[config.mk]
export PLATFORM = asap7
export DESIGN_NAME = chol_seq_flat
export DESIGN_NICKNAME = d
export VERILOG_FILES = /design/src/rtl/chol_seq_pkg.sv /design/src/rtl/chol_seq_if.sv /design/src/rtl/chol_seq_step_timer.sv /design/src/rtl/chol_seq.sv /design/src/flat_wrapper.sv
export SDC_FILE = /design/constraint.sdc
export NUM_CORES = 2
export LEC_CHECK = 0
export BUFFER_PORTS_ARGS = -buffer_cell BUFx3_ASAP7_75t_R
export CELL_PAD_IN_SITES_DETAIL_PLACEMENT = 2
export CELL_PAD_IN_SITES_GLOBAL_PLACEMENT = 2
export CORE_ASPECT_RATIO = 0.75
export CORE_MARGIN = 0.5
export CORE_UTILIZATION = 29
export CORNER = TC
export CTS_CLUSTER_SIZE = 10
export DETAILED_ROUTE_END_ITERATION = 8
export PLACE_DENSITY_LB_ADDON = 0.1
export SLEW_MARGIN = 40
export SYNTH_ARGS = -nofsm -noshare
export SYNTH_HDL_FRONTEND = slang
export SYNTH_HIERARCHICAL = 1
export SYNTH_MINIMUM_KEEP_SIZE = 0
export SYNTH_SLANG_ARGS = --single-unit
[constraint.sdc]
# times in ps, capacitances in fF
create_clock -name clk -period 540 [get_ports clk]
set_clock_uncertainty 15 [all_clocks]
set_input_delay 108 -clock clk [delete_from_list [all_inputs] [get_ports clk]]
set_output_delay 108 -clock clk [all_outputs]
set_load 10 [all_outputs]
[src/rtl/chol_seq_pkg.sv]
// Shared constants and types for the Cholesky load/sequence/unload controller.
package chol_pkg;
  localparam int N     = 6;
  localparam int W     = 16;
  localparam int IDX_W = $clog2(N*N);
  localparam int RC_W  = $clog2(N);

  localparam logic [1:0] MODE_IDLE = 2'd0;
  localparam logic [1:0] MODE_SQRT = 2'd1;
  localparam logic [1:0] MODE_DIV  = 2'd2;
  localparam logic [1:0] MODE_UPD  = 2'd3;

  typedef enum logic [2:0] {
    ST_LOAD,
    ST_SQRT,
    ST_DIV,
    ST_UPD,
    ST_DRAIN
  } chol_state_t;

  typedef logic [N*N-1:0][W-1:0] mat_t;

  function automatic logic [IDX_W-1:0] flat_idx(input logic [RC_W-1:0] r,
                                                input logic [RC_W-1:0] c);
    return IDX_W'(r) * IDX_W'(N) + IDX_W'(c);
  endfunction
endpackage

[src/rtl/chol_seq_if.sv]
// Word-stream handshake bundle: matrix in, factor out. master = environment, slave = chol_seq.
interface chol_seq_if;
  import chol_pkg::*;

  logic         in_valid;
  logic         in_ready;
  logic [W-1:0] in_data;
  logic         out_valid;
  logic         out_ready;
  logic [W-1:0] out_data;
  logic         out_last;

  modport master (
    output in_valid, in_data, out_ready,
    input  in_ready, out_valid, out_data, out_last
  );

  modport slave (
    input  in_valid, in_data, out_ready,
    output in_ready, out_valid, out_data, out_last
  );
endinterface

[src/rtl/chol_seq_step_timer.sv]
// Loadable down-counter timing the sqrt/update dwell; expire is a decode of the count, no latency.
// No backpressure: load wins over count, count holds at zero.
module chol_step_timer #(
  parameter int CW = 8
) (
  input  logic          clk,
  input  logic          reset,
  input  logic          load,
  input  logic [CW-1:0] load_val,
  input  logic          count,
  output logic          expire
);
  logic [CW-1:0] cnt;

  always_ff @(posedge clk) begin
    if (reset) begin
      cnt <= '0;
    end else if (load) begin
      cnt <= load_val;
    end else if (count && (cnt != '0)) begin
      cnt <= cnt - CW'(1);
    end
  end

  assign expire = (cnt == '0);
endmodule

[src/rtl/chol_seq.sv]
// Loads a 6x6 matrix, sequences the Cholesky datapath per column, drains the factor; all outputs registered.
// out_valid/out_data hold under out_ready=0; CHOL_SEQ_FULL_OUT_EN drains all 36 words (upper zeroed).
module chol_seq
  import chol_pkg::*;
#(
  parameter int SQRT_LAT = 8,
  parameter int UPD_CYC  = 4
) (
  input  logic             clk,
  input  logic             reset,
  chol_seq_if.slave        io,
  output logic             busy,
  output logic [1:0]       mode,
  output logic [RC_W-1:0]  column,
  output mat_t             a,
  input  mat_t             lt
);
  localparam int               TW       = 8;
  localparam logic [RC_W-1:0]  LAST_RC  = RC_W'(N-1);
  localparam logic [RC_W-1:0]  RC_ONE   = RC_W'(1);
  localparam logic [IDX_W-1:0] LAST_IDX = IDX_W'(N*N-1);

  chol_state_t      state;
  logic [IDX_W-1:0] idx;
  logic [RC_W-1:0]  row, col;
  logic             rdy_q, ov_q, ol_q;
  logic [W-1:0]     od_q;

  logic             t_load, t_count, t_expire;
  logic [TW-1:0]    t_val;

  logic [RC_W-1:0]  nxt_r, nxt_c;
  logic             nxt_last;
  logic [W-1:0]     nxt_dat;

  // Reset gates in_ready directly so nothing is accepted while reset is held.
  assign io.in_ready  = rdy_q & ~reset;
  assign io.out_valid = ov_q;
  assign io.out_data  = od_q;
  assign io.out_last  = ol_q;

  always_comb begin
    t_load = 1'b0;
    t_val  = TW'(SQRT_LAT-1);
    case (state)
      ST_LOAD: t_load = io.in_valid && (idx == LAST_IDX);
      ST_DIV: begin
        t_load = (column != LAST_RC);
        t_val  = TW'(UPD_CYC-1);
      end
      ST_UPD:  t_load = t_expire;
      default: t_load = 1'b0;
    endcase
  end

  assign t_count = (state == ST_SQRT) || (state == ST_UPD);

  chol_step_timer #(.CW(TW)) u_timer (
    .clk      (clk),
    .reset    (reset),
    .load     (t_load),
    .load_val (t_val),
    .count    (t_count),
    .expire   (t_expire)
  );

  // Next drain position; the word is pre-registered so a stall never changes out_data.
  always_comb begin
    nxt_r = row;
    nxt_c = col + RC_ONE;
`ifdef CHOL_SEQ_FULL_OUT_EN
    if (col == LAST_RC) begin
      nxt_r = row + RC_ONE;
      nxt_c = '0;
    end
`else
    if (col == row) begin
      nxt_r = row + RC_ONE;
      nxt_c = '0;
    end
`endif
    nxt_last = (nxt_r == LAST_RC) && (nxt_c == LAST_RC);
    nxt_dat  = lt[flat_idx(nxt_r, nxt_c)];
`ifdef CHOL_SEQ_FULL_OUT_EN
    if (nxt_c > nxt_r) nxt_dat = '0;
`endif
  end

  always_ff @(posedge clk) begin
    if (reset) begin
      state  <= ST_LOAD;
      rdy_q  <= 1'b1;
      mode   <= MODE_IDLE;
      column <= '0;
      busy   <= 1'b0;
      a      <= '0;
      idx    <= '0;
      row    <= '0;
      col    <= '0;
      ov_q   <= 1'b0;
      od_q   <= '0;
      ol_q   <= 1'b0;
    end else begin
      case (state)
        ST_LOAD: begin
          if (io.in_valid) begin
            a[idx] <= io.in_data;
            if (idx == LAST_IDX) begin
              idx    <= '0;
              rdy_q  <= 1'b0;
              state  <= ST_SQRT;
              mode   <= MODE_SQRT;
              busy   <= 1'b1;
              column <= '0;
            end else begin
              idx <= idx + IDX_W'(1);
            end
          end
        end
        ST_SQRT: begin
          if (t_expire) begin
            state <= ST_DIV;
            mode  <= MODE_DIV;
          end
        end
        ST_DIV: begin
          if (column != LAST_RC) begin
            state <= ST_UPD;
            mode  <= MODE_UPD;
          end else begin
            state <= ST_DRAIN;
            mode  <= MODE_IDLE;
            busy  <= 1'b0;
            ov_q  <= 1'b1;
            od_q  <= lt[0];
            ol_q  <= 1'b0;
            row   <= '0;
            col   <= '0;
          end
        end
        ST_UPD: begin
          if (t_expire) begin
            state  <= ST_SQRT;
            mode   <= MODE_SQRT;
            column <= column + RC_ONE;
          end
        end
        ST_DRAIN: begin
          if (io.out_ready) begin
            if (ol_q) begin
              ov_q   <= 1'b0;
              ol_q   <= 1'b0;
              od_q   <= '0;
              row    <= '0;
              col    <= '0;
              column <= '0;
              rdy_q  <= 1'b1;
              state  <= ST_LOAD;
            end else begin
              row  <= nxt_r;
              col  <= nxt_c;
              od_q <= nxt_dat;
              ol_q <= nxt_last;
            end
          end
        end
        default: state <= ST_LOAD;
      endcase
    end
  end
endmodule
[src/flat_wrapper.sv]
// flat-port wrapper written by rule: the top's interface ports become plain ports
module chol_seq_flat import chol_pkg::*;
#(
  parameter int SQRT_LAT = 8,
  parameter int UPD_CYC  = 4
)
  (clk, reset, busy, mode, column, a, lt, io_in_valid, io_in_data, io_out_ready, io_in_ready, io_out_valid, io_out_data, io_out_last);
  chol_seq_if io_i ();
  input  logic clk;
  input  logic reset;
  output logic busy;
  output logic [1:0] mode;
  output logic [RC_W-1:0] column;
  output mat_t a;
  input  mat_t lt;
  input wire logic [$bits(io_i.in_valid)-1:0] io_in_valid;
  input wire logic [$bits(io_i.in_data)-1:0] io_in_data;
  input wire logic [$bits(io_i.out_ready)-1:0] io_out_ready;
  output wire logic [$bits(io_i.in_ready)-1:0] io_in_ready;
  output wire logic [$bits(io_i.out_valid)-1:0] io_out_valid;
  output wire logic [$bits(io_i.out_data)-1:0] io_out_data;
  output wire logic [$bits(io_i.out_last)-1:0] io_out_last;
  assign io_i.in_valid = io_in_valid;
  assign io_i.in_data = io_in_data;
  assign io_i.out_ready = io_out_ready;
  assign io_in_ready = io_i.in_ready;
  assign io_out_valid = io_i.out_valid;
  assign io_out_data = io_i.out_data;
  assign io_out_last = io_i.out_last;
  chol_seq #(.SQRT_LAT(SQRT_LAT), .UPD_CYC(UPD_CYC)) u_core (.clk(clk), .reset(reset), .io(io_i), .busy(busy), .mode(mode), .column(column), .a(a), .lt(lt));
endmodule
; Word level (Yosys, flattened, before mapping)
; Cells that the tools add are included.
[word_totals]
regBits = 624
latchBits = 0
mem_bits_rw = 0
romBits = 0
wordCells = 155
n_memories = 0
[op_classes]
n_addsub = 6
n_mul = 1
div_mod_pow = 0
magnitude_cmp = 3
n_eq_ne = 16
shift = 0
muxes = 57
n_bitwise = 2
n_reduce_logical = 22
[op_table]
columns = operator, n
row1 = bitwise mux 576 bit, 1
row2 = binary-select mux 16 bit (select 6 bit), 1
row3 = demux 16 bit (select 6 bit), 1
row4 = two-way mux 16 bit, 5
row5 = two-way mux 3 bit, 18
row6 = one-hot mux 16 bit (2 select lines), 1
row7 = two-way mux 8 bit, 2
row8 = one-hot mux 3 bit (5 select lines), 1
row9 = < comparator 6 x 7 -> 1 bit (second input constant), 2
row10 = two-way mux 1 bit, 12
row11 = one-hot mux 3 bit (2 select lines), 2
row12 = AND reduction 6 bit, 2
row13 = two-way mux 2 bit, 5
row14 = AND reduction 5 bit, 2
row15 = adder 3 x 1 -> 3 bit (second input constant), 3
row16 = == test 3 bit (second input constant), 3
row17 = one-hot mux 3 bit (3 select lines), 1
row18 = zero test 8 bit, 1
row19 = != test 2 x 1 -> 1 bit (second input constant), 4
row20 = one-hot mux 1 bit (2 select lines), 4
row21 = one-hot mux 2 bit (4 select lines), 1
row22 = AND reduction 4 bit, 2
row23 = nonzero test 2 bit, 4
row24 = nonzero test 8 bit, 1
row25 = 22 further kinds, 28

; Logic depth before layout (Yosys ltp)
[logic_depth]
ltp_word = 9
ltp_mapped = 15
depth_no_buf = 11

; Cells and area by module
; Netlist, hierarchy kept.
[by_module_without_submodules]
columns = mod, n_inst, cells_each, area_per_inst_um2
row1 = chol_seq, 1, 4117, 485.878
row2 = chol_step_timer, 1, 64, 8.165

; Worst setup path after synthesis
; No wires, ideal clock.
[synth_timing]
path_type = reg-to-reg
startpoint = reg u_core.col[1]
endpoint = reg u_core.od_q[14], in the netlist u_core/io.out_data[14]
setup_ps = 18.1
arrival_ps = 540.9
path_slack_ps = -34.1
path_stages_with_launch = 16
path_buffers = 4
path_cell_list = DFFHQNx1 -> BUFx6f -> XOR2x2 -> OA31x2 -> XNOR2x2 -> FAx1 -> BUFx2 -> INVx1 -> BUFx2 -> BUFx2 -> NAND2x1 -> OA211x2 -> OAI21x1 -> AO21x1 -> AND5x1 -> AO22x2
[synth_between]
elab_chain_cells = 9
word_cells_on_any_way = 11
[synth_lines]
columns = element, line
row1 = start: declaration, chol_seq.sv:25  ; logic [RC_W-1:0] row, col;
row2 = start signal: assignment, chol_seq.sv:161  ; col <= nxt_c;
row3 = == test 3 bit, chol_seq.sv:77  ; if (col == row) begin
row4 = two-way mux 3 bit, chol_seq.sv:77
row5 = multiplier 3 x 2 -> 5 bit, chol_seq_pkg.sv:25  ; return IDX_W'(r) * IDX_W'(N) + IDX_W'(c);
row6 = adder 6 x 3 -> 6 bit (*), chol_seq_pkg.sv:25
row7 = binary-select mux 16 bit (select 6 bit) (*), chol_seq.sv:83  ; nxt_dat = lt[flat_idx(nxt_r, nxt_c)];
row8 = two-way mux 16 bit (not written as such) (*), chol_seq.sv:83
row9 = two-way mux 16 bit (*), chol_seq.sv:150  ; if (ol_q) begin
row10 = two-way mux 16 bit (*), chol_seq.sv:149  ; if (io.out_ready) begin
row11 = one-hot mux 16 bit (2 select lines) (*), chol_seq.sv:104  ; case (state)
row12 = end signal: assignment, chol_seq.sv:135  ; od_q <= lt[0];
row13 = end signal: assignment, chol_seq.sv:162  ; od_q <= nxt_dat;
row14 = end: declaration, chol_seq.sv:27  ; logic [W-1:0] od_q;
; Mark *: on every way between the ends. The rest lies on a longest branch, timed or not. The select of a mux whose other input is x is not followed.
; A chain may end at the register's enable or synchronous reset.

; Worst setup path after layout
[layout_timing]
startpoint = reg u_core.col[0]
endpoint = reg u_core.od_q[9], in the netlist u_core/io.out_data[9]
; The elaborated chain is that of the path after synthesis.

==> impl_results.md <==
* Peak supply drop at about 3300 uV
* Slew margin rel. at 0.315
* Routed Antenna Nets at 0
* Status: complete, but fails checks
* Layout Area Growth over Synthesis at 28.1%
* IO buf count at approximately 1200
* Pre-antenna DRT Iters at 5
* Synth Warn # at 34
* Worst R2R Start: u_core/col[0]$_SDFFE_PP0P_
* Global-route wire length before repair at 31200 um
* Setup violations, final at 16
* CP Cell Sequence: XOR2x2 > OA31x2 > XNOR2x2 > FAx1 > BUFx3 > BUFx12f > INVx11 > BUFx12f > NAND2x1 > OA211x2 > OAI21x1 > AO21x2 > AND5x1 > AO21x2
* H-tree levels at 3
* Worst Reg-to-Reg Cells at 14
* MaxCap Viol Count at 0
* HP Class: in -> reg
* CTS tree: built
* Period Utilization, post-route at 1.05
* Congestion Overflow GR at 0
* M2 Wirelength at 8730 um
* Leakage at between 700 and 800 nW
* Proportion of layout cells with a drive suffix above 1 at 0.496
* Clock slew at reported path FFs at 12 ps
* CP Launch Type: flip-flop
* Top sig layer: M7
* Initial Util at 0.291
* Final WL at around 23000 um
* # clock sinks at approximately 620
* GRT Resource Usage Total at 0.150
* CTS max path bufs at 3
* Final hold vios at 0
* Number of diodes at 0
* Die Ht at 36.7 um
* Routed length on M4 at 2280 um
* Synth top area share at 0.368
* Final WS setup at -25.5 ps
* # IOs at 1197
* Post-synthesis sequential area ratio at 0.368
* Vias at 45268
* Main area contributors after synthesis: DFFHQNx1 37%, OA211x2 18%, AO21x1 11%
* Remaining DRCs at 0
* Worst hold endpoint: u_core/state[1]$_SDFFE_PP0P_
* Crit path capture type: flip-flop
* Cells after synthesis at 4181
* Chip Width at 48.7 um
* Reg-to-Reg End: u_core/io.out_data[9]$_SDFFE_PP0P_
* Xor/xnor share of the synthesized area at 0.00493
* Hold Crit Depth at 2
* Min-delay src: reset
* Root buf cell: BUFx16f
* Max incr delay on CP at 63 ps
* Crit Path Category: reg -> reg
* Die Area at 0.00179 mm^2
* RSZ-0062 raised after global routing: yes
* Post-synth top cells: 763 x OA211x2, 724 x INVx1, 630 x AO21x1, 624 x DFFHQNx1, 422 x BUFx2
* DR WL/cell at around 4.2 um
* Min Tclk post-route at 565 ps
* Core area at 0.00170 mm^2
* CP required at 599 ps
* Dpl ws at -15.5 ps
* M3 wire length at just over 10000 um
* Post-Place Cell Area at 592 um^2
* Count leader, synth: OA211x2
* Avg Synthesized Cell Area at 0.118 um^2
* Simple-gate area share of the yosys netlist at 0.133
* Largest family of logic cells by synthesized area: compound AO/OA/AOI/OAI gates
* R2R Setup Slk at -25 ps
* Failing checks: negative setup slack
* DPL Wire Length at ~17000 um
* Vias/cell at approximately 8
* Critical Path AT at around 620 ps
* Layout Nets at roughly 5800
* Fin area at approximately 630 um^2
* Slowest-stage cell, CP: DFFHQNx1
* Synth async-reset ratio at 0
* DRT iter0 DRCs at 1375
* Clk Latency, worst-skew pair at between 100 and 150 ps
* Max FO, Critical Path at 14
* Pins Over Slew Limit at 0
* Synth area leader: DFFHQNx1
* Vias in the first global route at 42311
* Cts bufs inserted at 72
* Num rows at 132
* Hold Buf Count CTS at 0
* Mapped Area at 494 um^2
* Slew @ Worst Pin at approximately 220 ps
* RePlAce Congestion at slightly above 0.6
* Yosys cell types at 45
* #FFs+latches synth at 624
* Cell Pwr Density at 6330 mW/mm^2
* Max Freq at 1770 MHz
* Pin count of the biggest net entering global routing at 101
* Post-synthesis adder-cell area fraction at 0.000413
* Post-synth top flop: DFFHQNx1
* Compound-Gate Fraction of Synth Area at 0.362
-- kinds of logic after synthesis --
group                    Yosys count
buffers and inverters           1167
flip-flops                       624
other                              2
AO/OA/AOI/OAI                   1643
adder cells (fa/ha/maj)            1
AND/OR/NAND/NOR                  729
XOR/XNOR                          15
-- how the worst max path moves through the flow --
stage,from,endpoint,slack [ps]
3_5_place_dp,u_core/row[0]$_SDFFE_PP0P_,u_core/io.out_data[7]$_SDFFE_PP0P_,-15
2_1_floorplan,u_core/col[1]$_SDFFE_PP0P_,u_core/io.out_data[13]$_SDFFE_PP0P_,2
3_3_place_gp,u_core/row[1]$_SDFFE_PP0P_,u_core/io.out_data[4]$_SDFFE_PP0P_,-17
6_report,u_core/col[0]$_SDFFE_PP0P_,u_core/io.out_data[9]$_SDFFE_PP0P_,-25
4_1_cts,u_core/col[0]$_SDFFE_PP0P_,u_core/io.out_data[2]$_SDFFE_PP0P_,-10
5_1_grt,u_core/col[0]$_SDFFE_PP0P_,u_core/io.out_data[7]$_SDFFE_PP0P_,-34
-- registers in the layout, indices dropped and copies added (netlist names) --
| signal | flops |
|---|---|
| u_core/a | 576 |
| u_core/io.out_data | 16 |
| u_core/u_timer/cnt | 8 |
| u_core/idx | 6 |
| u_core/col | 3 |
| u_core/column | 3 |
| u_core/row | 3 |
| u_core/state | 3 |
| u_core/mode | 2 |
| u_core/busy | 1 |
| u_core/io.out_last | 1 |
| u_core/io.out_valid | 1 |
| u_core/rdy_q | 1 |
-- critical path: cells and delay by family, from the launching register on --
family | cells | cell delay [ps]
compound gates | 5 | 153
buf+inv | 4 | 97
xor+xnor | 2 | 85
flops | 1 | 63
simple gates | 2 | 53
fa+ha+maj | 1 | 48
-- layout make-up --
class | count | area, um^2
Tap cell | 331 | 9.65
Clock buffer | 73 | 30.9
Clock inverter | 7 | 2.55
Inverter | 724 | 31.9
Multi-Input combinational cell | 2388 | 247
Fill cell | 10269 | 1060
Timing Repair Buffer | 1366 | 128
Sequential cell | 624 | 182
Tie cell | 8 | 0.350
Timing Repair inverter | 1 | 0.146
-- metal layers --
layer	vias to the layer above	GRT usage
M1	16287	-
M2	25079	0.322
M3	2855	0.283
M4	1017	0.0654
M5	22	0.0711
M6	8	0.00234
M7	-	0
-- cell usage in the layout, fill, tap and decap left out, drive strengths merged, types with 3 or more instances in the layout --
master / count
OR5: 5
AOI21: 4
OA21: 48
CKINVDC: 5
OAI21: 40
XNOR2: 12
NAND3: 3
AND2: 209
OR2: 44
AO211: 13
NOR2: 18
AO21: 643
OA211: 763
DFFHQN: 624
NAND2: 307
AOI221: 14
AND5: 20
AO221: 85
AND4: 18
TIEHI: 3
AOI211: 5
OR4: 40
AND3: 28
XOR2: 3
TIELO: 5
BUF: 1439
AO22: 19
INV: 727
OR3: 35
-- repair_timing --
| action | in CTS | in global routing |
|---|---|---|
| setup buffers | 4 | 0 |
| cloned | 8 | 0 |
| pin swaps | 4 | 0 |
| endpoints found under the hold margin | 0 | 0 |
| gates resized for setup | 50 | 2 |
| endpoints found under the setup margin | 16 | 16 |
-- through the flow --
step | setup TNS, ps | hold WS (ps) | total power, mW | util | std cells
floorplan | 0 | 52.8 | 1.87 | - | 4187
global placement | -177 | 54.9 | 2.08 | 0.349 | 5417
detailed placement | -183 | 54.5 | 2.09 | 0.349 | 5417
CTS | -129 | 10.4 | 4.02 | 0.371 | 5509
global route | -480 | 16.8 | 4.10 | 0.373 | 5522
finish | -275 | 25.4 | 4.01 | 0.373 | 5522
-- where the power goes --
group	switching [mW]	internal, mW
registers	0.00936	1.42
clock network	0.630	1.31
logic	0.344	0.295
total	0.984	3.02
Note: power is estimated with default switching activity, not from simulation.
